Note: the PDK is modified. The flow below ran on ASAP7 with modified .lib files, in which the cells' delays, pin capacitances and power were randomly rescaled. The results are therefore not those of the original ASAP7. The other PDK files (.lef, .gds, wire RC) are unchanged.

<file path="src/rtl/alu_seq_pkg.sv">
// Shared definitions for the FP ALU command sequencer.
//   - opcode encodings, flag bit positions and the illegal-op flag pattern
//   - FSM state encoding
//   - canonical quiet-NaN results for SP and HP
package alu_seq_pkg;

    localparam logic [2:0] OP_ADD = 3'b000;
    localparam logic [2:0] OP_SUB = 3'b001;
    localparam logic [2:0] OP_MUL = 3'b010;
    localparam logic [2:0] OP_DIV = 3'b011;

    // Flag vector layout: {invalid, div0, ovf, unf, inexact}
    localparam int unsigned FLAG_INVALID = 4;
    localparam int unsigned FLAG_DIV0    = 3;
    localparam int unsigned FLAG_OVF     = 2;
    localparam int unsigned FLAG_UNF     = 1;
    localparam int unsigned FLAG_INEXACT = 0;

    localparam logic [4:0] FLAGS_ILLEGAL = 5'b10000;

    localparam logic [31:0] QNAN_SP = 32'h7FC0_0000;
    localparam logic [31:0] QNAN_HP = 32'h0000_7E00;

    typedef enum logic [1:0] {
        StIdle    = 2'd0,
        StIssue   = 2'd1,
        StRelease = 2'd2,
        StResp    = 2'd3
    } seq_state_e;

    // Opcodes 100-111 are reserved.
    function automatic logic op_is_legal(input logic [2:0] op);
        return ~op[2];
    endfunction

    function automatic logic [31:0] qnan_for(input logic mode_sp);
        return mode_sp ? QNAN_SP : QNAN_HP;
    endfunction

endpackage

</file>
<file path="src/rtl/alu_cmd_sequencer.sv">
// alu_cmd_sequencer: initiator side of the FP ALU start/valid_out handshake.
// Accepts one command at a time on a valid/ready port, runs it on the ALU, and
// returns result, flags and tag on a valid/ready response port. Illegal opcodes
// are answered directly with a qNaN and the invalid flag; an op that does not
// complete within TIMEOUT_CYCLES is aborted and reported with rsp_timeout.
//
// Ports:
//   clk, rst                       clock, asynchronous active-high reset
//   cmd_valid/cmd_ready            command handshake
//   cmd_a, cmd_b, cmd_op,
//   cmd_mode, cmd_round, cmd_tag   command payload (mode 1=SP, 0=HP)
//   alu_op_a/_b, alu_op_code,
//   alu_mode_fp, alu_round_mode    registered operands to the ALU
//   alu_start                      ALU start request
//   alu_result, alu_valid_out,
//   alu_flags                      ALU completion
//   rsp_valid/rsp_ready            response handshake
//   rsp_result, rsp_flags,
//   rsp_tag, rsp_timeout           response payload
//   busy                           sequencer not idle
//
// Optional build macro ALU_SEQ_STICKY_FLAGS_EN adds sticky_clr (in) and
// sticky_flags (out): an OR-accumulation of rsp_flags over completed
// non-timeout responses.
module alu_cmd_sequencer
    import alu_seq_pkg::*;
#(
    parameter int unsigned TAG_W          = 4,
    parameter int unsigned TIMEOUT_CYCLES = 256
) (
    input  logic             clk,
    input  logic             rst,
    input  logic             cmd_valid,
    output logic             cmd_ready,
    input  logic [31:0]      cmd_a,
    input  logic [31:0]      cmd_b,
    input  logic [2:0]       cmd_op,
    input  logic             cmd_mode,
    input  logic             cmd_round,
    input  logic [TAG_W-1:0] cmd_tag,
    output logic [31:0]      alu_op_a,
    output logic [31:0]      alu_op_b,
    output logic [2:0]       alu_op_code,
    output logic             alu_mode_fp,
    output logic             alu_round_mode,
    output logic             alu_start,
    input  logic [31:0]      alu_result,
    input  logic             alu_valid_out,
    input  logic [4:0]       alu_flags,
    output logic             rsp_valid,
    input  logic             rsp_ready,
    output logic [31:0]      rsp_result,
    output logic [4:0]       rsp_flags,
    output logic [TAG_W-1:0] rsp_tag,
    output logic             rsp_timeout,
    output logic             busy
`ifdef ALU_SEQ_STICKY_FLAGS_EN
    ,
    input  logic             sticky_clr,
    output logic [4:0]       sticky_flags
`endif
);

    localparam int unsigned CNT_W = (TIMEOUT_CYCLES > 1) ? $clog2(TIMEOUT_CYCLES) : 1;
    localparam logic [CNT_W-1:0] CNT_MAX = CNT_W'(TIMEOUT_CYCLES - 1);

    seq_state_e       state_q, state_d;
    logic [CNT_W-1:0] cnt_q;
    logic             start_d;
    logic             accept;
    logic             capture;
    logic             abort;
    logic             rsp_done;

    // ------------------------------------------------------------------
    // FSM
    // ------------------------------------------------------------------
    always_ff @(posedge clk or posedge rst) begin
        if (rst) begin
            state_q <= StIdle;
        end else begin
            state_q <= state_d;
        end
    end

    always_comb begin
        state_d  = state_q;
        start_d  = alu_start;
        accept   = 1'b0;
        capture  = 1'b0;
        abort    = 1'b0;
        rsp_done = 1'b0;
        unique case (state_q)
            StIdle: begin
                if (cmd_valid) begin
                    accept = 1'b1;
                    if (op_is_legal(cmd_op)) begin
                        state_d = StIssue;
                        start_d = 1'b1;
                    end else begin
                        state_d = StResp;
                    end
                end
            end
            StIssue: begin
                // Completion takes priority over a timeout in the same cycle.
                if (alu_valid_out) begin
                    capture = 1'b1;
                    start_d = 1'b0;
                    state_d = StRelease;
                end else if (cnt_q == CNT_MAX) begin
                    abort   = 1'b1;
                    start_d = 1'b0;
                    state_d = StResp;
                end
            end
            StRelease: begin
                // Hold off until the ALU drops valid_out so the next start
                // can never overlap the previous completion.
                if (!alu_valid_out) begin
                    state_d = StResp;
                end else if (cnt_q == CNT_MAX) begin
                    abort   = 1'b1;
                    state_d = StResp;
                end
            end
            StResp: begin
                if (rsp_ready) begin
                    rsp_done = 1'b1;
                    state_d  = StIdle;
                end
            end
            default: state_d = StIdle;
        endcase
    end

    // Gated by rst so the port reads 0 while reset is held.
    assign cmd_ready = (state_q == StIdle) && !rst;
    assign rsp_valid = (state_q == StResp);
    assign busy      = (state_q != StIdle);

    // ------------------------------------------------------------------
    // Timeout counter: saturates so a late valid_out in RELEASE still
    // sees the budget as exhausted.
    // ------------------------------------------------------------------
    always_ff @(posedge clk or posedge rst) begin
        if (rst) begin
            cnt_q <= '0;
        end else if (accept) begin
            cnt_q <= '0;
        end else if ((state_q == StIssue || state_q == StRelease) && cnt_q != CNT_MAX) begin
            cnt_q <= cnt_q + 1'b1;
        end
    end

    // ------------------------------------------------------------------
    // ALU drive and response capture
    // ------------------------------------------------------------------
    always_ff @(posedge clk or posedge rst) begin
        if (rst) begin
            alu_op_a       <= '0;
            alu_op_b       <= '0;
            alu_op_code    <= '0;
            alu_mode_fp    <= 1'b0;
            alu_round_mode <= 1'b0;
            alu_start      <= 1'b0;
            rsp_result     <= '0;
            rsp_flags      <= '0;
            rsp_tag        <= '0;
            rsp_timeout    <= 1'b0;
        end else begin
            alu_start <= start_d;
            if (accept) begin
                alu_op_a       <= cmd_a;
                alu_op_b       <= cmd_b;
                alu_op_code    <= cmd_op;
                alu_mode_fp    <= cmd_mode;
                alu_round_mode <= cmd_round;
                rsp_tag        <= cmd_tag;
                rsp_timeout    <= 1'b0;
                if (!op_is_legal(cmd_op)) begin
                    rsp_result <= qnan_for(cmd_mode);
                    rsp_flags  <= FLAGS_ILLEGAL;
                end
            end
            if (capture) begin
                rsp_result <= alu_result;
                rsp_flags  <= alu_flags;
            end
            if (abort) begin
                rsp_result  <= '0;
                rsp_flags   <= '0;
                rsp_timeout <= 1'b1;
            end
        end
    end

`ifdef ALU_SEQ_STICKY_FLAGS_EN
    // A flag set in the same cycle as a clear survives the clear.
    always_ff @(posedge clk or posedge rst) begin
        if (rst) begin
            sticky_flags <= '0;
        end else if (rsp_done && !rsp_timeout) begin
            sticky_flags <= (sticky_clr ? 5'b0 : sticky_flags) | rsp_flags;
        end else if (sticky_clr) begin
            sticky_flags <= '0;
        end
    end
`endif

endmodule

</file>
<file path="config.mk">
export PLATFORM = asap7
export DESIGN_NAME = alu_cmd_sequencer
export DESIGN_NICKNAME = d
export VERILOG_FILES = /design/src/rtl/alu_seq_pkg.sv /design/src/rtl/alu_cmd_sequencer.sv
export SDC_FILE = /design/constraint.sdc
export NUM_CORES = 1
export LEC_CHECK = 0
export BC_NLDM_LIB_FILES = /design/modified/asap7sc7p5t_AO_RVT_FF_nldm_211120.lib /design/modified/asap7sc7p5t_INVBUF_RVT_FF_nldm_220122.lib /design/modified/asap7sc7p5t_OA_RVT_FF_nldm_211120.lib /design/modified/asap7sc7p5t_SIMPLE_RVT_FF_nldm_211120.lib /design/modified/asap7sc7p5t_SEQ_RVT_FF_nldm_220123.lib
export BUFFER_PORTS_ARGS = -buffer_cell BUFx2_ASAP7_75t_R
export CAP_MARGIN = 20
export CORE_MARGIN = 2
export CORE_UTILIZATION = 46
export CORNER = BC
export DETAILED_ROUTE_END_ITERATION = 10
export PLACE_DENSITY_LB_ADDON = 0.3
export RECOVER_POWER = 100
export SLEW_MARGIN = 20
export SYNTH_ARGS = -nofsm -noshare
export SYNTH_HDL_FRONTEND = slang
export SYNTH_SLANG_ARGS = --single-unit
</file>
<file path="constraint.sdc">
# times in ps, capacitances in fF
create_clock -name clk -period 290 [get_ports clk]
set_input_delay 58 -clock clk [delete_from_list [all_inputs] [get_ports clk]]
set_output_delay 58 -clock clk [all_outputs]
set_load 0.5 [all_outputs]
</file>
<file path="asap7_excerpts/config.mk">
# From asap7/config.mk (excerpt)
# A value set with ?= is a default, which the design's own settings replace.
export DONT_USE_CELLS          = *x1p*_ASAP7* *xp*_ASAP7*
export DONT_USE_CELLS          += SDF* ICG*
export PLACE_DENSITY ?= 0.60
export MIN_ROUTING_LAYER       ?= M2
export MIN_CLK_ROUTING_LAYER   ?= M4
export MAX_ROUTING_LAYER       ?= M7
</file>
<file path="asap7_excerpts/tech.lef">
# From asap7/lef/asap7_tech_1x_201209.lef (excerpt)
LAYER M2
  TYPE ROUTING ;
  DIRECTION HORIZONTAL ;
  WIDTH 0.018 ;
  PITCH 0.045 0.036 ;
END M2
LAYER M3
  TYPE ROUTING ;
  DIRECTION VERTICAL ;
  PITCH 0.036 ;
  WIDTH 0.018 ;
END M3
LAYER M4
  TYPE ROUTING ;
  DIRECTION HORIZONTAL ;
  PITCH 0.048 ;
  WIDTH 0.024 ;
END M4
LAYER M5
  TYPE ROUTING ;
  DIRECTION VERTICAL ;
  PITCH 0.048 ;
  WIDTH 0.024 ;
END M5
LAYER M6
  TYPE ROUTING ;
  DIRECTION HORIZONTAL ;
  PITCH 0.064 ;
  WIDTH 0.032 ;
END M6
LAYER M7
  TYPE ROUTING ;
  DIRECTION VERTICAL ;
  PITCH 0.064 ;
  WIDTH 0.032 ;
  TYPE ROUTING ;
  DIRECTION VERTICAL ;
END M7
# From asap7/lef/asap7sc7p5t_28_R_1x_220121a.lef (excerpt)
SITE asap7sc7p5t
  CLASS CORE ;
  SIZE 0.054 BY 0.270 ;
END asap7sc7p5t
</file>
<file path="asap7_excerpts/setRC.tcl">
# From asap7/setRC.tcl (excerpt)
# kohm/um and fF/um, for estimates until the routed wires are extracted.
set_layer_rc -layer M2 -resistance 4.62311E-02 -capacitance 1.84542E-01
set_layer_rc -layer M3 -resistance 3.63251E-02 -capacitance 1.53955E-01
set_layer_rc -layer M4 -resistance 2.03083E-02 -capacitance 1.89434E-01
set_layer_rc -layer M5 -resistance 1.93005E-02 -capacitance 1.71593E-01
set_layer_rc -layer M6 -resistance 1.18619E-02 -capacitance 1.76146E-01
set_layer_rc -layer M7 -resistance 1.25311E-02 -capacitance 1.47030E-01
set_wire_rc -signal -resistance 3.23151E-02 -capacitance 1.73323E-01
set_wire_rc -clock -resistance 5.13971E-02 -capacitance 1.44549E-01
</file>
<file path="asap7_excerpts/modified/cells.lib">
/* modified .lib (not the original values) */
/* Excerpt of the modified library that the flow read. Cells: for some kinds of gate, the type with
   the most instances after synthesis of run 1. It also covers part of the worst setup path after
   synthesis of run 1. Delay tables are given for some arcs of that path, cut to the rows and
   columns near its slews and loads. Further tables are examples, with their first few index points
   only. Units and nominal conditions, the same in each file, are given once. Other cells,
   attributes and tables are omitted. */
/* /design/modified/asap7sc7p5t_AO_RVT_FF_nldm_211120.lib (modified) */
library (asap7sc7p5t_AO_RVT_FF_nldm_211120) {
  delay_model : table_lookup;
  capacitive_load_unit (1,ff);
  leakage_power_unit : "1pW";
  time_unit : "1ps";
  voltage_unit : "1V";
  input_threshold_pct_fall : 50;
  input_threshold_pct_rise : 50;
  nom_voltage : 0.77;
  output_threshold_pct_fall : 50;
  output_threshold_pct_rise : 50;
  slew_lower_threshold_pct_fall : 10;
  slew_lower_threshold_pct_rise : 10;
  slew_upper_threshold_pct_fall : 90;
  slew_upper_threshold_pct_rise : 90;
  lu_table_template (delay_template_7x7_x1) {
    variable_1 : input_net_transition;
    variable_2 : total_output_net_capacitance;
  }
  cell (AO32x1_ASAP7_75t_R) {
    area : 0.11664;
    leakage_power () {
      value : 62.408;
    }
    pin (Y) {
      direction : output;
      function : "(A1 * A2 * A3) + (B1 * B2)";
      max_capacitance : 46.08;
      timing () {
        related_pin : "A1";
        timing_sense : positive_unate;
        timing_type : combinational;
        cell_rise (delay_template_7x7_x1) {
          index_1 ("5, 10, 20");
          index_2 ("0.72, 1.44");
          values ( \
            "16.2919, 18.892", \
            "17.6074, 20.2017", \
            "20.2522, 22.8421" \
          );
        }
      }
    }
    pin (A1) {
      direction : input;
      capacitance : 0.683798;
    }
    pin (A2) {
      direction : input;
      capacitance : 0.577777;
    }
    pin (A3) {
      direction : input;
      capacitance : 0.636461;
    }
    pin (B1) {
      direction : input;
      capacitance : 0.597668;
    }
    pin (B2) {
      direction : input;
      capacitance : 0.544999;
    }
  }
}
/* /design/modified/asap7sc7p5t_INVBUF_RVT_FF_nldm_220122.lib (modified) */
library (asap7sc7p5t_INVBUF_RVT_FF_nldm_211120) {
  lu_table_template (delay_template_7x7_x1) {
    variable_1 : input_net_transition;
    variable_2 : total_output_net_capacitance;
  }
  cell (BUFx2_ASAP7_75t_R) {
    area : 0.0729;
    leakage_power () {
      value : 111.333;
    }
    pin (Y) {
      direction : output;
      function : "A";
      max_capacitance : 92.16;
      timing () {
        related_pin : "A";
        timing_sense : positive_unate;
        timing_type : combinational;
        cell_rise (delay_template_7x7_x1) {
          index_1 ("5, 10, 20");
          index_2 ("1.44, 2.88");
          values ( \
            "15.7846, 18.6293", \
            "17.6812, 20.5187", \
            "21.0425, 23.8622" \
          );
        }
      }
    }
    pin (A) {
      direction : input;
      capacitance : 0.727073;
    }
  }
  cell (INVx1_ASAP7_75t_R) {
    area : 0.04374;
    leakage_power () {
      value : 30.9854;
    }
    pin (Y) {
      direction : output;
      function : "!A";
      max_capacitance : 46.08;
      timing () {
        related_pin : "A";
        timing_sense : negative_unate;
        timing_type : combinational;
        cell_rise (delay_template_7x7_x1) {
          index_1 ("5, 10, 20");
          index_2 ("0.72, 1.44, 2.88");
          values ( \
            "4.83918, 6.67921, 10.2823", \
            "6.21629, 8.24607, 11.8329", \
            "8.16516, 10.8613, 15.1098" \
          );
        }
      }
    }
    pin (A) {
      direction : input;
      capacitance : 0.854645;
    }
  }
}
/* /design/modified/asap7sc7p5t_OA_RVT_FF_nldm_211120.lib (modified) */
library (asap7sc7p5t_OA_RVT_FF_nldm_211120) {
  lu_table_template (delay_template_7x7_x1) {
    variable_1 : input_net_transition;
    variable_2 : total_output_net_capacitance;
  }
  power_lut_template (power_template_7x7_x1) {
    variable_1 : input_transition_time;
    variable_2 : total_output_net_capacitance;
  }
  cell (OA21x2_ASAP7_75t_R) {
    area : 0.10206;
    leakage_power () {
      value : 143.256;
    }
    pin (Y) {
      direction : output;
      function : "(A1 * B) + (A2 * B)";
      max_capacitance : 92.16;
      timing () {
        related_pin : "A1";
        timing_sense : positive_unate;
        timing_type : combinational;
        cell_rise (delay_template_7x7_x1) {
          index_1 ("5, 10");
          index_2 ("1.44, 2.88, 5.76");
          values ( \
            "17.8315, 20.7166, 25.6586", \
            "19.4977, 22.3835, 27.3216" \
          );
        }
      }
      internal_power () {
        related_pin : "B";
        when : "(!A1 * A2)";
        rise_power (power_template_7x7_x1) {
          index_1 ("5, 10, 20");
          index_2 ("1.44, 2.88, 5.76");
          values ( \
            "0.174669, 0.182752, 0.19176", \
            "0.169923, 0.17747, 0.186956", \
            "0.166097, 0.171497, 0.174824" \
          );
        }
      }
    }
    pin (A1) {
      direction : input;
      capacitance : 0.77913;
    }
    pin (A2) {
      direction : input;
      capacitance : 0.817097;
    }
    pin (B) {
      direction : input;
      capacitance : 0.801764;
    }
  }
}
/* /design/modified/asap7sc7p5t_SIMPLE_RVT_FF_nldm_211120.lib (modified) */
library (asap7sc7p5t_SIMPLE_RVT_FF_nldm_250407) {
  lu_table_template (delay_template_7x7) {
    variable_1 : input_net_transition;
    variable_2 : total_output_net_capacitance;
  }
  power_lut_template (power_template_7x7) {
    variable_1 : input_transition_time;
    variable_2 : total_output_net_capacitance;
  }
  cell (AND2x2_ASAP7_75t_R) {
    area : 0.08748;
    cell_leakage_power : 93.2173;
    leakage_power () {
      value : 93.2173;
    }
    pin (Y) {
      direction : output;
      function : "(A * B)";
      max_capacitance : 92.16;
      timing () {
        related_pin : "B";
        timing_sense : positive_unate;
        timing_type : combinational;
        cell_rise (delay_template_7x7) {
          index_1 ("10, 20");
          index_2 ("1.44, 2.88, 5.76");
          values ( \
            "22.8906, 26.4663, 32.6603", \
            "26.7038, 30.2777, 36.501" \
          );
        }
      }
    }
    pin (A) {
      direction : input;
      capacitance : 0.644701;
    }
    pin (B) {
      direction : input;
      capacitance : 0.657793;
    }
  }
  cell (NAND2x1_ASAP7_75t_R) {
    area : 0.08748;
    cell_leakage_power : 62.7996;
    leakage_power () {
      value : 62.7996;
    }
    pin (Y) {
      direction : output;
      function : "(!A) + (!B)";
      max_capacitance : 46.08;
      timing () {
        related_pin : "A";
        timing_sense : negative_unate;
        timing_type : combinational;
        cell_rise (delay_template_7x7) {
          index_1 ("5, 10, 20");
          index_2 ("0.72, 1.44, 2.88");
          values ( \
            "7.21209, 9.0742, 12.6938", \
            "8.7364, 10.6096, 14.2539", \
            "11.4337, 13.6625, 17.4505" \
          );
        }
      }
    }
    pin (A) {
      direction : input;
      capacitance : 1.48899;
    }
    pin (B) {
      direction : input;
      capacitance : 1.49116;
    }
  }
  cell (NOR2x1_ASAP7_75t_R) {
    area : 0.08748;
    cell_leakage_power : 35.7809;
    leakage_power () {
      value : 35.7809;
    }
    pin (Y) {
      direction : output;
      function : "(!A * !B)";
      max_capacitance : 46.08;
      timing () {
        related_pin : "A";
        timing_sense : negative_unate;
        timing_type : combinational;
        cell_rise (delay_template_7x7) {
          index_1 ("5, 10, 20");
          index_2 ("0.72, 1.44");
          values ( \
            "6.72714, 8.60009", \
            "7.93548, 9.86821", \
            "9.49221, 11.7966" \
          );
        }
      }
    }
    pin (A) {
      direction : input;
      capacitance : 1.27464;
    }
    pin (B) {
      direction : input;
      capacitance : 1.2919;
    }
  }
  cell (OR3x1_ASAP7_75t_R) {
    area : 0.08748;
    cell_leakage_power : 57.5173;
    leakage_power () {
      value : 57.5173;
    }
    pin (Y) {
      direction : output;
      function : "(A) + (B) + (C)";
      max_capacitance : 46.08;
      internal_power () {
        related_pin : "C";
        rise_power (power_template_7x7) {
          index_1 ("5, 10");
          index_2 ("0.72, 1.44, 2.88");
          values ( \
            "0.337157, 0.34819, 0.357246", \
            "0.328764, 0.337537, 0.347929" \
          );
        }
      }
    }
    pin (A) {
      direction : input;
      capacitance : 0.614473;
    }
    pin (B) {
      direction : input;
      capacitance : 0.576396;
    }
    pin (C) {
      direction : input;
      capacitance : 0.607492;
    }
  }
  cell (OR4x1_ASAP7_75t_R) {
    area : 0.10206;
    pin (Y) {
      direction : output;
      function : "(A) + (B) + (C) + (D)";
      max_capacitance : 46.08;
      timing () {
        related_pin : "A";
        timing_sense : positive_unate;
        timing_type : combinational;
        cell_fall (delay_template_7x7) {
          index_1 ("20, 40, 80, 160");
          index_2 ("2.88, 5.76");
          values ( \
            "41.5958, 51.5821", \
            "47.9749, 58.074", \
            "57.1552, 67.396", \
            "71.7867, 82.0578" \
          );
        }
      }
    }
    pin (A) {
      direction : input;
      capacitance : 0.617514;
    }
    pin (B) {
      direction : input;
      capacitance : 0.576826;
    }
    pin (C) {
      direction : input;
      capacitance : 0.575594;
    }
    pin (D) {
      direction : input;
      capacitance : 0.592616;
    }
  }
  cell (OR5x1_ASAP7_75t_R) {
    area : 0.11664;
    pin (Y) {
      direction : output;
      function : "(A) + (B) + (C) + (D) + (E)";
      max_capacitance : 46.08;
      timing () {
        related_pin : "C";
        timing_sense : positive_unate;
        timing_type : combinational;
        cell_fall (delay_template_7x7) {
          index_1 ("20, 40, 80");
          index_2 ("1.44, 2.88, 5.76");
          values ( \
            "44.9185, 51.4066, 62.1123", \
            "49.1027, 55.6373, 66.3875", \
            "55.4104, 62.1721, 73.2045" \
          );
        }
      }
    }
    pin (A) {
      direction : input;
      capacitance : 0.5333;
    }
    pin (B) {
      direction : input;
      capacitance : 0.491129;
    }
    pin (C) {
      direction : input;
      capacitance : 0.489246;
    }
    pin (D) {
      direction : input;
      capacitance : 0.489627;
    }
    pin (E) {
      direction : input;
      capacitance : 0.52795;
    }
  }
  cell (TIEHIx1_ASAP7_75t_R) {
    area : 0.04374;
    cell_leakage_power : 0.951331;
    leakage_power () {
      value : 0.951331;
    }
    pin (H) {
      direction : output;
      function : "1";
    }
  }
  cell (XOR2x2_ASAP7_75t_R) {
    area : 0.16038;
    cell_leakage_power : 190.841;
    leakage_power () {
      value : 190.841;
    }
    pin (Y) {
      direction : output;
      function : "(A * !B) + (!A * B)";
      max_capacitance : 92.16;
      timing () {
        related_pin : "B";
        timing_sense : non_unate;
        timing_type : combinational;
        cell_rise (delay_template_7x7) {
          index_1 ("20, 40, 80");
          index_2 ("1.44, 2.88");
          values ( \
            "41.3944, 45.2245", \
            "47.8604, 51.6735", \
            "57.2862, 61.1044" \
          );
        }
      }
    }
    pin (A) {
      direction : input;
      capacitance : 1.31449;
    }
    pin (B) {
      direction : input;
      capacitance : 1.4279;
    }
  }
}
/* /design/modified/asap7sc7p5t_SEQ_RVT_FF_nldm_220123.lib (modified) */
library (asap7sc7p5t_SEQ_RVT_FF_nldm_220123) {
  lu_table_template (delay_template_7x7) {
    variable_1 : input_net_transition;
    variable_2 : total_output_net_capacitance;
  }
  power_lut_template (passive_power_template_7x1) {
    variable_1 : input_transition_time;
  }
  cell (DFFASRHQNx1_ASAP7_75t_R) {
    area : 0.37908;
    leakage_power () {
      value : 158.257;
    }
    pin (QN) {
      direction : output;
      function : "IQN";
      max_capacitance : 46.08;
      timing () {
        related_pin : "CLK";
        timing_sense : non_unate;
        timing_type : rising_edge;
        cell_fall (delay_template_7x7) {
          index_1 ("5, 10");
          index_2 ("1.44, 2.88, 5.76");
          values ( \
            "69.558, 80.4214, 96.9906", \
            "72.202, 83.0665, 99.6308" \
          );
        }
      }
    }
    pin (CLK) {
      direction : input;
      capacitance : 0.472963;
      internal_power () {
        when : "(!D * !RESETN * !SETN * !QN)";
        rise_power (passive_power_template_7x1) {
          index_1 ("5, 10");
          values ( \
            "0.31443, 0.30988" \
          );
        }
      }
    }
    pin (D) {
      direction : input;
      capacitance : 0.586023;
    }
    pin (RESETN) {
      direction : input;
      capacitance : 0.754734;
    }
    pin (SETN) {
      direction : input;
      capacitance : 1.09459;
    }
    ff (IQN,IQNN) {
      clear : "!SETN";
      clocked_on : "CLK";
      next_state : "!D";
      preset : "!RESETN";
    }
  }
}
</file>
(results with the modified .lib)
Cells and area after synthesis of run 1, for the excerpt's cell types
Cells by type
  INVx1: number 123, area of all instances 5.380 µm²
  DFFASRHQNx1: number 122, area of all instances 46.248 µm²
  OR3x1: number 78, area of all instances 6.823 µm²
  OA21x2: number 76, area of all instances 7.757 µm²
  BUFx2: number 26, area of all instances 1.895 µm²
  AO32x1: number 21, area of all instances 2.449 µm²
  NAND2x1: number 11, area of all instances 0.962 µm²
  AND2x2: number 10, area of all instances 0.875 µm²
  NOR2x1: number 8, area of all instances 0.700 µm²
  XOR2x2: number 2, area of all instances 0.321 µm²
  OR4x1: number 2, area of all instances 0.204 µm²
  OR5x1: number 1, area of all instances 0.117 µm²
  TIEHIx1: number 1, area of all instances 0.044 µm²
  types not in the excerpt (17): number 70, area of all instances 8.019 µm²
  all cells: number 551, area of all instances 81.794 µm²

Slew, load and delay along the worst setup path after synthesis of run 1
Ideal clock, no wire load.
Launch
  kind: flip-flop to flip-flop
  clock arrival at the launching flip-flop: 0.0 ps
Arcs
  DFFASRHQNx1: pins CLK->QN, edge in and out rise->fall, input transition 0.0 ps, fanout 5, load capacitance 4.69 fF, arc delay 88.2 ps
  OR4x1: pins A->Y, edge in and out fall->fall, input transition 60.9 ps, fanout 4, load capacitance 3.25 fF, arc delay 54.1 ps
  OR5x1: pins C->Y, edge in and out fall->fall, input transition 29.4 ps, fanout 3, load capacitance 2.78 fF, arc delay 52.9 ps
  XOR2x2: pins B->Y, edge in and out fall->rise, input transition 28.7 ps, fanout 1, load capacitance 0.66 fF, arc delay 42.1 ps
  AND2x2: pins B->Y, edge in and out rise->rise, input transition 11.0 ps, fanout 1, load capacitance 0.59 fF, arc delay 21.1 ps
End of the path
  data arrival time: 258.5 ps
  data required time: 264.5 ps
  path slack: 6.0 ps

(results with the modified .lib)
==> results.py, run 1 <==
metrics = {
    "run_status": {
        "outcome": "finished, violations left",
        "violations": "max-capacitance violations, max-slew violations, negative setup slack",
    },
    "timing": {
        "fmax_ghz": 3.38,
        "finalSetupViolations": 3,
        "finalHoldViolCount": 0,
        "setup_ws_ps": -5.89,
        "finalCriticalPeriod_ps": 296,
        "rsz0062_at_grt": "yes",
        "period_share_pct": 102,
        "maxSlewViolCount": 123,
        "maxSlewHeadroom_pct": -40.2,
        "worst_slew_pin_slew_ps": 449,
        "skew_ps": 4.61,
    },
    "route": {
        "drt_iter0_markers": 155,
        "wl_per_cell_um": 2.10,
        "vias": 6973,
        "routed_wl_um": 2270,
        "drtAntennaViolNets": 0,
        "vias_per_cell": 6.46,
        "drc": 0,
        "firstDrtPassIters": 4,
    },
    "final_layout": {
        "drive_above_1_share_pct": 47.6,
        "antennaDiodeCount": 0,
        "fin_util_pct": 68.1,
        "stdcell_area_um2": 117,
        "instances_no_fill": 1079,
        "area_growth_syn_to_layout_pct": 42.8,
        "finalNetCount": 1086,
        "fill_cells": 872,
    },
    "clock_network": {
        "root_buffer": "BUFx4",
        "cts_tree": "done",
        "clock_latency_ps": 82,
        "path_clk_slew_ps": 14,
        "clock-sinks": 122,
        "cts_buffer_depth": 2,
        "cts_buffers": 17,
        "htree_levels": 4,
    },
    "place": {
        "dp.cells": 979,
        "placed_area_um2": 106,
        "gp_congestion": 0.567,
        "dpl.hpwl_um": 1610,
        "post-place-ws_ps": 9.81,
        "io_buffers": 229,
    },
    "logic_synthesis": {
        "yosys-top-cells-count": "INVx1 (123), DFFASRHQNx1 (122), OR3x1 (78)",
        "async_reset_ff_share_pct": 100,
        "ys_warn_count": 1,
        "synth_cell_types": 30,
        "synth_compound_area_share_pct": 18.1,
        "yosys.area.top_type_share_pct": 56.5,
        "synth_comb_area_leader": "compound AO/OA/AOI/OAI gates",
        "synth_seq_cells": 122,
        "synth_area_leaders": "DFFASRHQNx1 (57%), OA21x2 (9.5%), OR3x1 (8.3%), INVx1 (6.6%), AO32x1 (3.0%)",
        "synthCells": 551,
        "syn_area_per_cell_um2": 0.148,
        "yosys.area_share.simple_pct": 14.2,
        "synth_xor_xnor_area_share_pct": 0.606,
        "synth_area_leader_cell": "DFFASRHQNx1",
        "synth_area_um2": 81.8,
        "yosys.cell_count.top_type": "INVx1",
        "yosysSeqAreaShare_pct": 56.5,
        "synthFlopType": "DFFASRHQNx1",
        "synth_fa_ha_area_share_pct": 0,
    },
    "die": {
        "core_um2": 171,
        "fp.dieW_um": 17.3,
        "io_pins": 230,
        "initial_core_util_pct": 47.7,
        "rows": 48,
        "die_height_um": 17.3,
        "die_area_um2": 300,
    },
    "setup_path": {
        "cpPeakStageDelay_ps": 82,
        "slowest_stage": "DFFASRHQNx1",
        "end_kind": "output pin",
        "cp_num_buf_inv": 3,
        "path_class": "reg -> out",
        "worst_setup_path_start_kind": "register",
        "cp_top_family": "flip-flops",
        "cp_max_fo": 5,
        "cp_cell_sequence": "BUFx6f, BUFx12f, NOR2x2, BUFx3",
        "crit_arrival_ps": 238,
        "critical_path_required_ps": 232,
    },
    "pwr": {
        "cellPowerDensity_nw_per_um2": 30000,
        "leakagePower_uw": 0.0600,
        "vdd.ir_drop.worst_mv": 7.25,
        "total_power_uw": 3500,
    },
    "global_routing": {
        "grt_pass1_wl_um": 3390,
        "grt_usage_pct": 8.83,
        "grt_max_degree": 123,
        "grt_pass1_vias": 6095,
        "grt_overflow_total": 0,
    },
    "worst_hold_path": {
        "hold_class": "in -> reg",
    },
    "job": {
        "cap_violations": 1,
    },
}
-- per-layer routing --
layer  global-route usage (%)  wire, um
M5                       3.67       143
M2                       18.6       767
M4                       6.24       375
M7                          0         0
M3                       15.5       980
M6                          0         0
-- logic make-up after synthesis --
logic type | after synthesis
AND/OR/NAND/NOR | 131
AO/OA/AOI/OAI | 132
other | 1
flip-flops | 122
buffers and inverters | 162
XOR/XNOR | 3
-- cell type report --
class | count | area, um^2 | share of cell area, %
clock buffers | 30 | 5.22 | 4.47
clock inverters | 1 | 0.0729 | 0.0624
inverters | 123 | 5.39 | 4.62
multi-input cells | 268 | 27.3 | 23.4
flip-flops and latches | 122 | 46.2 | 39.6
well taps | 96 | 2.80 | 2.40
tie cells | 122 | 5.34 | 4.57
repair buffers | 317 | 24.4 | 20.9
-- where the power goes --
part / switching [uW] / total, uW / internal, uW
registers: 126 / 1150 / 1030
logic: 723 / 1530 / 809
clock network: 258 / 813 / 556
-- path summary, 6_finish.rpt --
path	from	endpoint	slack (ps)	cells past startpoint
worst max-delay path	state_q[0]	rsp_valid	-6	4
worst min-delay path	cmd_b[30]	alu_op_b[30]	3	3
worst max register to register	state_q[0]	cnt_q[6]	-2	6
worst min register to register	rsp_result[4]	rsp_result[4]	71	2
max in group asynchronous	rst	alu_round_mode	109	4
min in group asynchronous	rst	alu_op_b[12]	82	4
-- state kept, by name, indices dropped and copies added (netlist names) --
name / cells
cnt_q: 8
rsp_tag: 4
rsp_result: 32
alu_round_mode: 1
alu_mode_fp: 1
rsp_timeout: 1
rsp_flags: 5
alu_op_a: 32
state_q: 2
alu_op_code: 3
alu_op_b: 32
alu_start: 1
-- timing repair --
item,CTS,global route
gates resized for setup,9,7
pin swaps,11,3
hold endpoints to repair,30,10
hold buffers,52,9
endpoints found under the setup margin,2,51
setup buffers,5,2
cloned,0,2
-- through the flow --
step           setup TNS (ps)  hold WS (ps)
6_report                -13.1          3.16
5_1_grt                 -48.0        0.0307
4_1_cts                 -24.5         0.579
3_5_place_dp                0          67.9
3_3_place_gp                0          67.7
2_1_floorplan               0          53.0
-- cells in the final DEF (no fill, tap or decap), types with 2 or more instances in the layout --
cell type / count
DFFASRHQNx1: 122
BUFx3: 16
BUFx6f: 8
OR2x2: 12
BUFx12f: 2
BUFx12: 4
OR4x1: 2
NOR2x1: 7
AOI221x1: 6
NAND2x1: 10
OA211x2: 12
AOI21x1: 3
XOR2x2: 2
OA21x2: 76
AO21x1: 8
TIEHIx1: 122
OAI21x1: 4
OR3x1: 78
INVx1: 122
BUFx5: 4
AO32x1: 21
BUFx2: 292
AND3x1: 5
BUFx4f: 4
BUFx10: 16
AND2x2: 10
-- worst reg2reg max path, stage by stage, from the launching register on --
cell	delay, ps
DFFASRHQNx1	82
BUFx6f	29
BUFx12f	19
XNOR2x1	26
OR5x1	47
XOR2x2	43
AND2x2	21
Note: power is estimated with default switching activity, not from simulation.
==> run 2: changes to the inputs <==
--- a/config.mk
+++ b/config.mk
@@ -9,7 +9,7 @@
 export BUFFER_PORTS_ARGS = -buffer_cell BUFx2_ASAP7_75t_R
 export CAP_MARGIN = 20
 export CORE_MARGIN = 2
-export CORE_UTILIZATION = 46
+export CORE_UTILIZATION = 51
 export CORNER = BC
 export DETAILED_ROUTE_END_ITERATION = 10
 export PLACE_DENSITY_LB_ADDON = 0.3
==> constraint.sdc (replaced) <==
# times in ps, capacitances in fF
create_clock -name clk -period 280 [get_ports clk]
set_input_delay 56 -clock clk [delete_from_list [all_inputs] [get_ports clk]]
set_output_delay 56 -clock clk [all_outputs]
set_load 0.5 [all_outputs]
(results with the modified .lib)
==> run 2 against run 1 <==
The run ends with negative setup slack unresolved. Hold slack worse by 1.5 ps. Routed wire length up 10%. Die area down 7.6%. Sequential share of layout area down 1.8 points. Clock power down 4.2%. Count of clock-buffer cells in the layout down 1. Critical path depth unchanged. Largest cell class unchanged. Largest power group unchanged.
==> results.py, run 2 (synthesized netlist as in run 1, its figures left out) <==
metrics = {
    "timing": {
        "setup_ws_ps": -13.0,
        "period_share_pct": 105,
        "worst_slew_pin_slew_ps": 238,
        "maxSlewHeadroom_pct": 25.6,
        "finalCriticalPeriod_ps": 293,
        "maxSlewViolCount": 0,
        "finalSetupViolations": 33,
        "skew_ps": 4.06,
        "finalSetupTns_ps": -144,
        "fmax_ghz": 3.41,
        "finalHoldViolCount": 0,
        "rsz0062_at_grt": "yes",
    },
    "die": {
        "rows": 46,
        "initial_core_util_pct": 52.3,
        "io_pins": 230,
        "core_um2": 156,
        "die_height_um": 16.7,
        "die_area_um2": 278,
        "fp.dieW_um": 16.7,
    },
    "clock_network": {
        "htree_levels": 4,
        "root_buffer": "BUFx4",
        "cts_buffers": 17,
        "path_clk_slew_ps": 15,
        "cts_buffer_depth": 2,
        "cts_tree": "done",
        "clock-sinks": 122,
        "clock_latency_ps": 82,
    },
    "route": {
        "m4_length_um": 356,
        "dr_wl_m3_um": 1210,
        "drc": 0,
        "vias_per_cell": 6.63,
        "routed_wl_um": 2490,
        "drtAntennaViolNets": 0,
        "drt-m2-wl_um": 745,
        "vias": 7572,
        "wl_per_cell_um": 2.18,
        "top_layer_used": "M5",
        "drt_iter0_markers": 240,
        "firstDrtPassIters": 4,
    },
    "pwr": {
        "seqPwrFrac_pct": 32.5,
        "p_comb_share_pct": 46.2,
        "p_int_uw": 2470,
        "p_clk_share_pct": 21.2,
        "vdd.ir_drop.worst_mv": 8.50,
        "leakagePower_uw": 0.0652,
        "p_sw_share_pct": 32.5,
        "switchingPower_uw": 1190,
        "cellPowerDensity_nw_per_um2": 30000,
    },
    "setup_path": {
        "crit_arrival_ps": 237,
        "path_class": "reg -> out",
        "r2r-end": "cnt_q[6]",
        "worst_setup_path_start_kind": "register",
        "ff2ff_path_depth": 6,
        "critical_path_required_ps": 224,
        "reg2reg_slack_ps": -8,
        "timing.rr.start": "state_q[1]",
        "crit_start": "state_q[1]",
        "cp_max_fo": 7,
        "end_kind": "output pin",
    },
    "final_layout": {
        "area_growth_syn_to_layout_pct": 49.6,
        "layout_common_cells": "BUFx2 (340), INVx1 (122), DFFASRHQNx1 (122), TIEHIx1 (122), OR3x1 (77)",
        "antennaDiodeCount": 0,
        "finalNetCount": 1153,
        "top_regs": "alu_op_a (32), alu_op_b (32), rsp_result (32)",
        "drive_above_1_share_pct": 51.2,
        "layout_commonest_cell": "BUFx2",
    },
    "global_routing": {
        "grt_max_degree": 48,
        "grt_pass1_vias": 6668,
        "grt_overflow_total": 0,
        "grt_usage_pct": 9.95,
        "grt_pass1_wl_um": 3550,
    },
    "worst_hold_path": {
        "holdPathEnd": "rsp_result[10]",
        "holdPathStages": 4,
        "worstHoldStart": "alu_result[10]",
        "hold_class": "in -> reg",
    },
    "job": {
        "cap_violations": 0,
    },
    "place": {
        "dpl.hpwl_um": 1650,
        "io_buffers": 229,
        "post-place-ws_ps": -1.07,
        "gp_congestion": 0.597,
    },
    "run_status": {
        "outcome": "finished, violations left",
        "violations": "negative setup slack",
    },
}
run 2: changes by cell type in the layout (fill, tap and decap cells not counted), sizes merged:
| cell | before | now |
|---|---|---|
| AO31 | 1 | 2 |
| BUF | 347 | 410 |
| AND3 | 7 | 8 |
| AO21 | 9 | 10 |
| INV | 124 | 125 |
run 2: repair_timing:
action / CTS / global route
hold buffers: 65 / 43
pin swaps: 6 / 9
gates resized for setup: 9 / 20
cloned: 4 / 7
setup endpoints to repair: 13 / 120
setup buffers: 5 / 10
hold endpoints to repair: 78 / 43
run 2: cell type report:
class	instances	area, um^2
flip-flops and latches	122	46.2
fillers	652	33.9
repair buffers	381	29.7
multi-input cells	271	28.1
inverters	123	5.39
tie cells	122	5.34
clock buffers	29	4.75
well taps	92	2.68
clock inverters	2	0.146
run 2: power by group through the flow:
stage | Clock (uW) | Combinational (uW) | Sequential (uW)
3_3_place_gp | 0 | 1480 | 1200
6_report | 779 | 1690 | 1190
3_5_place_dp | 0 | 1500 | 1210
4_1_cts | 782 | 1580 | 1190
5_1_grt | 807 | 1770 | 1210
2_1_floorplan | 0 | 937 | 1210
run 2: how the worst max path moves through the flow:
stage                     cells past startpoint        endpoint
final                                         4       rsp_valid
after global routing                          4       rsp_valid
after CTS                                     4       rsp_valid
after detailed placement                      6  rsp_result[27]
after global placement                        6  rsp_result[23]
after floorplan                               4        cnt_q[6]
run 2: routing by layer:
metal  GRT usage [%]  up-vias
M1                 -     2658
M2              19.2     3989
M3              19.4      754
M4              4.89      171
M5              5.57        0
M6                 0        0
M7                 0        -
run 2: metrics by stage:
stage	power, uW	instances	hold WS [ps]	util [%]	instance area [um^2]
2_1_floorplan	2150	672	51.0	-	87.2
3_3_place_gp	2680	978	65.7	67.8	106
3_5_place_dp	2710	978	65.8	67.8	106
4_1_cts	3550	1083	0.0707	74.7	117
5_1_grt	3780	1142	-0.461	78.3	122
6_report	3670	1142	1.69	78.3	122
run 2: worst max-delay path: stages, from the launching register on:
cell and delay, ps:
DFFASRHQNx1 76, BUFx3 30, BUFx6f 22, NOR2x2 8
BUFx3 17
==> run 3: changes to the inputs <==
--- a/config.mk
+++ b/config.mk
@@ -8,8 +8,10 @@
 export BC_NLDM_LIB_FILES = /design/modified/asap7sc7p5t_AO_RVT_FF_nldm_211120.lib /design/modified/asap7sc7p5t_INVBUF_RVT_FF_nldm_220122.lib /design/modified/asap7sc7p5t_OA_RVT_FF_nldm_211120.lib /design/modified/asap7sc7p5t_SIMPLE_RVT_FF_nldm_211120.lib /design/modified/asap7sc7p5t_SEQ_RVT_FF_nldm_220123.lib
 export BUFFER_PORTS_ARGS = -buffer_cell BUFx2_ASAP7_75t_R
 export CAP_MARGIN = 20
+export CELL_PAD_IN_SITES_DETAIL_PLACEMENT = 1
+export CELL_PAD_IN_SITES_GLOBAL_PLACEMENT = 2
 export CORE_MARGIN = 2
-export CORE_UTILIZATION = 51
+export CORE_UTILIZATION = 32
 export CORNER = BC
 export DETAILED_ROUTE_END_ITERATION = 10
 export PLACE_DENSITY_LB_ADDON = 0.3
(results with the modified .lib)
==> run 3 against run 2 <==
The run still ends with negative setup slack unresolved. Sequential cell count did not move. Count of clock-buffer cells in the layout fell by 3. Fmax rose by 2.0%. Sequential power barely moved. Largest cell class unchanged. Cell area rose by 1.3%. Power rose by 1.9%.
==> results.py, run 3 (synthesized netlist as in run 1, its figures left out) <==
metrics = {
    "route": {
        "drtAntennaViolNets": 0,
        "routed_wl_um": 2650,
        "drt_iter0_markers": 167,
        "dr_wl_m3_um": 1250,
        "firstDrtPassIters": 4,
        "m4_length_um": 280,
        "vias": 7295,
        "drc": 0,
        "wl_per_cell_um": 2.24,
        "vias_per_cell": 6.17,
        "drt-m2-wl_um": 942,
    },
    "die": {
        "fp.dieW_um": 20.0,
        "die_height_um": 20.0,
        "die_area_um2": 399,
        "rows": 58,
        "core_um2": 249,
        "io_pins": 230,
        "initial_core_util_pct": 32.8,
    },
    "timing": {
        "finalHoldViolCount": 0,
        "whs_ps": 3.00,
        "skew_ps": 4.08,
        "setup_ws_ps": -7.32,
        "period_share_pct": 103,
        "fmax_ghz": 3.48,
        "maxSlewHeadroom_pct": 36.3,
        "rsz0062_at_grt": "yes",
        "worst_slew_pin_slew_ps": 204,
        "finalSetupViolations": 68,
        "maxSlewViolCount": 0,
        "finalCriticalPeriod_ps": 287,
    },
    "place": {
        "dpl.hpwl_um": 1810,
        "io_buffers": 229,
        "gp_congestion": 0.546,
        "post-place-ws_ps": -6.68,
    },
    "setup_path": {
        "reg2reg_slack_ps": -7,
        "critical_path_required_ps": 224,
        "path_class": "reg -> out",
        "ff2ff_path_depth": 6,
        "r2r-end": "alu_op_b[11]",
        "end_kind": "output pin",
        "cp_max_fo": 5,
        "timing.rr.start": "state_q[1]",
        "crit_arrival_ps": 231,
        "worst_setup_path_start_kind": "register",
    },
    "pwr": {
        "leakagePower_uw": 0.0658,
        "total_power_uw": 3740,
        "vdd.ir_drop.worst_mv": 8.66,
        "cellPowerDensity_nw_per_um2": 30100,
    },
    "clock_network": {
        "cts_buffers": 17,
        "htree_levels": 4,
        "root_buffer": "BUFx4",
        "clock_latency_ps": 82,
        "cts_buffer_depth": 2,
        "path_clk_slew_ps": 14,
        "clock-sinks": 122,
        "cts_tree": "done",
    },
    "final_layout": {
        "drive_above_1_share_pct": 51.6,
        "fin_util_pct": 49.7,
        "layout_common_cells": "BUFx2 (363), INVx1 (123), DFFASRHQNx1 (122), TIEHIx1 (122), OR3x1 (78)",
        "fill_cells": 1818,
        "finalNetCount": 1169,
        "area_growth_syn_to_layout_pct": 51.6,
        "layout_commonest_cell": "BUFx2",
        "antennaDiodeCount": 0,
        "top_regs": "alu_op_a (32), alu_op_b (32), rsp_result (32)",
    },
    "global_routing": {
        "use_m3_pct": 15.2,
        "gr-usage-m2_pct": 15.7,
        "grt_usage_pct": 7.82,
        "grt_pass1_wl_um": 4000,
        "grt_pass1_vias": 6979,
        "grt_max_degree": 44,
        "grt_overflow_total": 0,
        "top_usage_layer": "M2",
        "grt_util_m4_pct": 4.05,
    },
    "run_status": {
        "violations": "negative setup slack",
        "outcome": "finished, violations left",
    },
    "worst_hold_path": {
        "holdPathEnd": "alu_mode_fp",
        "hold_class": "in -> reg",
        "holdPathStages": 4,
        "worstHoldStart": "cmd_mode",
    },
    "job": {
        "cap_violations": 0,
    },
}
[run 3: cell count changes in the layout (fill, tap and decap cells not counted), moves of 3 or more]
cell     previous run  this run
BUFx12f             3         0
INVx3               2         5
BUFx3              27        23
BUFx2             340       363
AND3x4              4         1
[run 3: per-layer routing]
metal  vias up  share of wire (%)
M5           2                6.7
M2        3981                 35
M4         166                 11
M7           -                  0
M6           0                  0
M1        2686                  -
M3         460                 47
[run 3: final cells by class]
class,instances,area (um^2),area share [%]
sequential,122,46.2,37.3
timing repair buffer,399,30.3,24.5
multi-input combinational,269,27.6,22.2
inverter,123,5.38,4.34
tie,122,5.34,4.30
clock buffer,26,5.29,4.27
tap,116,3.38,2.73
clock inverter,6,0.467,0.376
[run 3: worst max-delay path by stage]
stage	start	endpoint	slack (ps)	cells past startpoint
final	state_q[0]	rsp_valid	-7	4
after global routing	state_q[0]	rsp_valid	-17	4
after CTS	state_q[1]	rsp_valid	-11	4
after detailed placement	state_q[1]	rsp_result[27]	-7	6
after global placement	state_q[1]	rsp_result[24]	-3	6
after floorplan	cnt_q[0]	cnt_q[6]	-3	4
[run 3: worst max-delay path, stage by stage (launching register included)]
cell,delay (ps)
DFFASRHQNx1,76
BUFx6f,27
BUFx6f,20
NOR2x2,8
BUFx3,16
[run 3: per-stage QoR]
step	instance area (um^2)	instances	setup TNS, ps
final	124	1183	-224
after detailed placement	107	1007	-55.3
after floorplan	87.2	672	-2.55
after global routing	124	1183	-741
after global placement	107	1007	-20.2
after CTS	124	1175	-33.0
[run 3: power by group]
group / internal, uW / switching, uW / total [uW] / leakage (uW)
registers: 1060 / 127 / 1190 / 0.0121
logic: 867 / 772 / 1640 / 0.0470
clock network: 605 / 304 / 909 / 0.00675
[run 3: timing repair]
action | in CTS | in global routing
hold buffers | 127 | 3
setup buffers | 6 | 4
endpoints found under the setup margin | 12 | 27
pin swaps | 6 | 5
hold endpoints to repair | 131 | 3
gates cloned | 3 | 1
gates resized for setup | 5 | 1
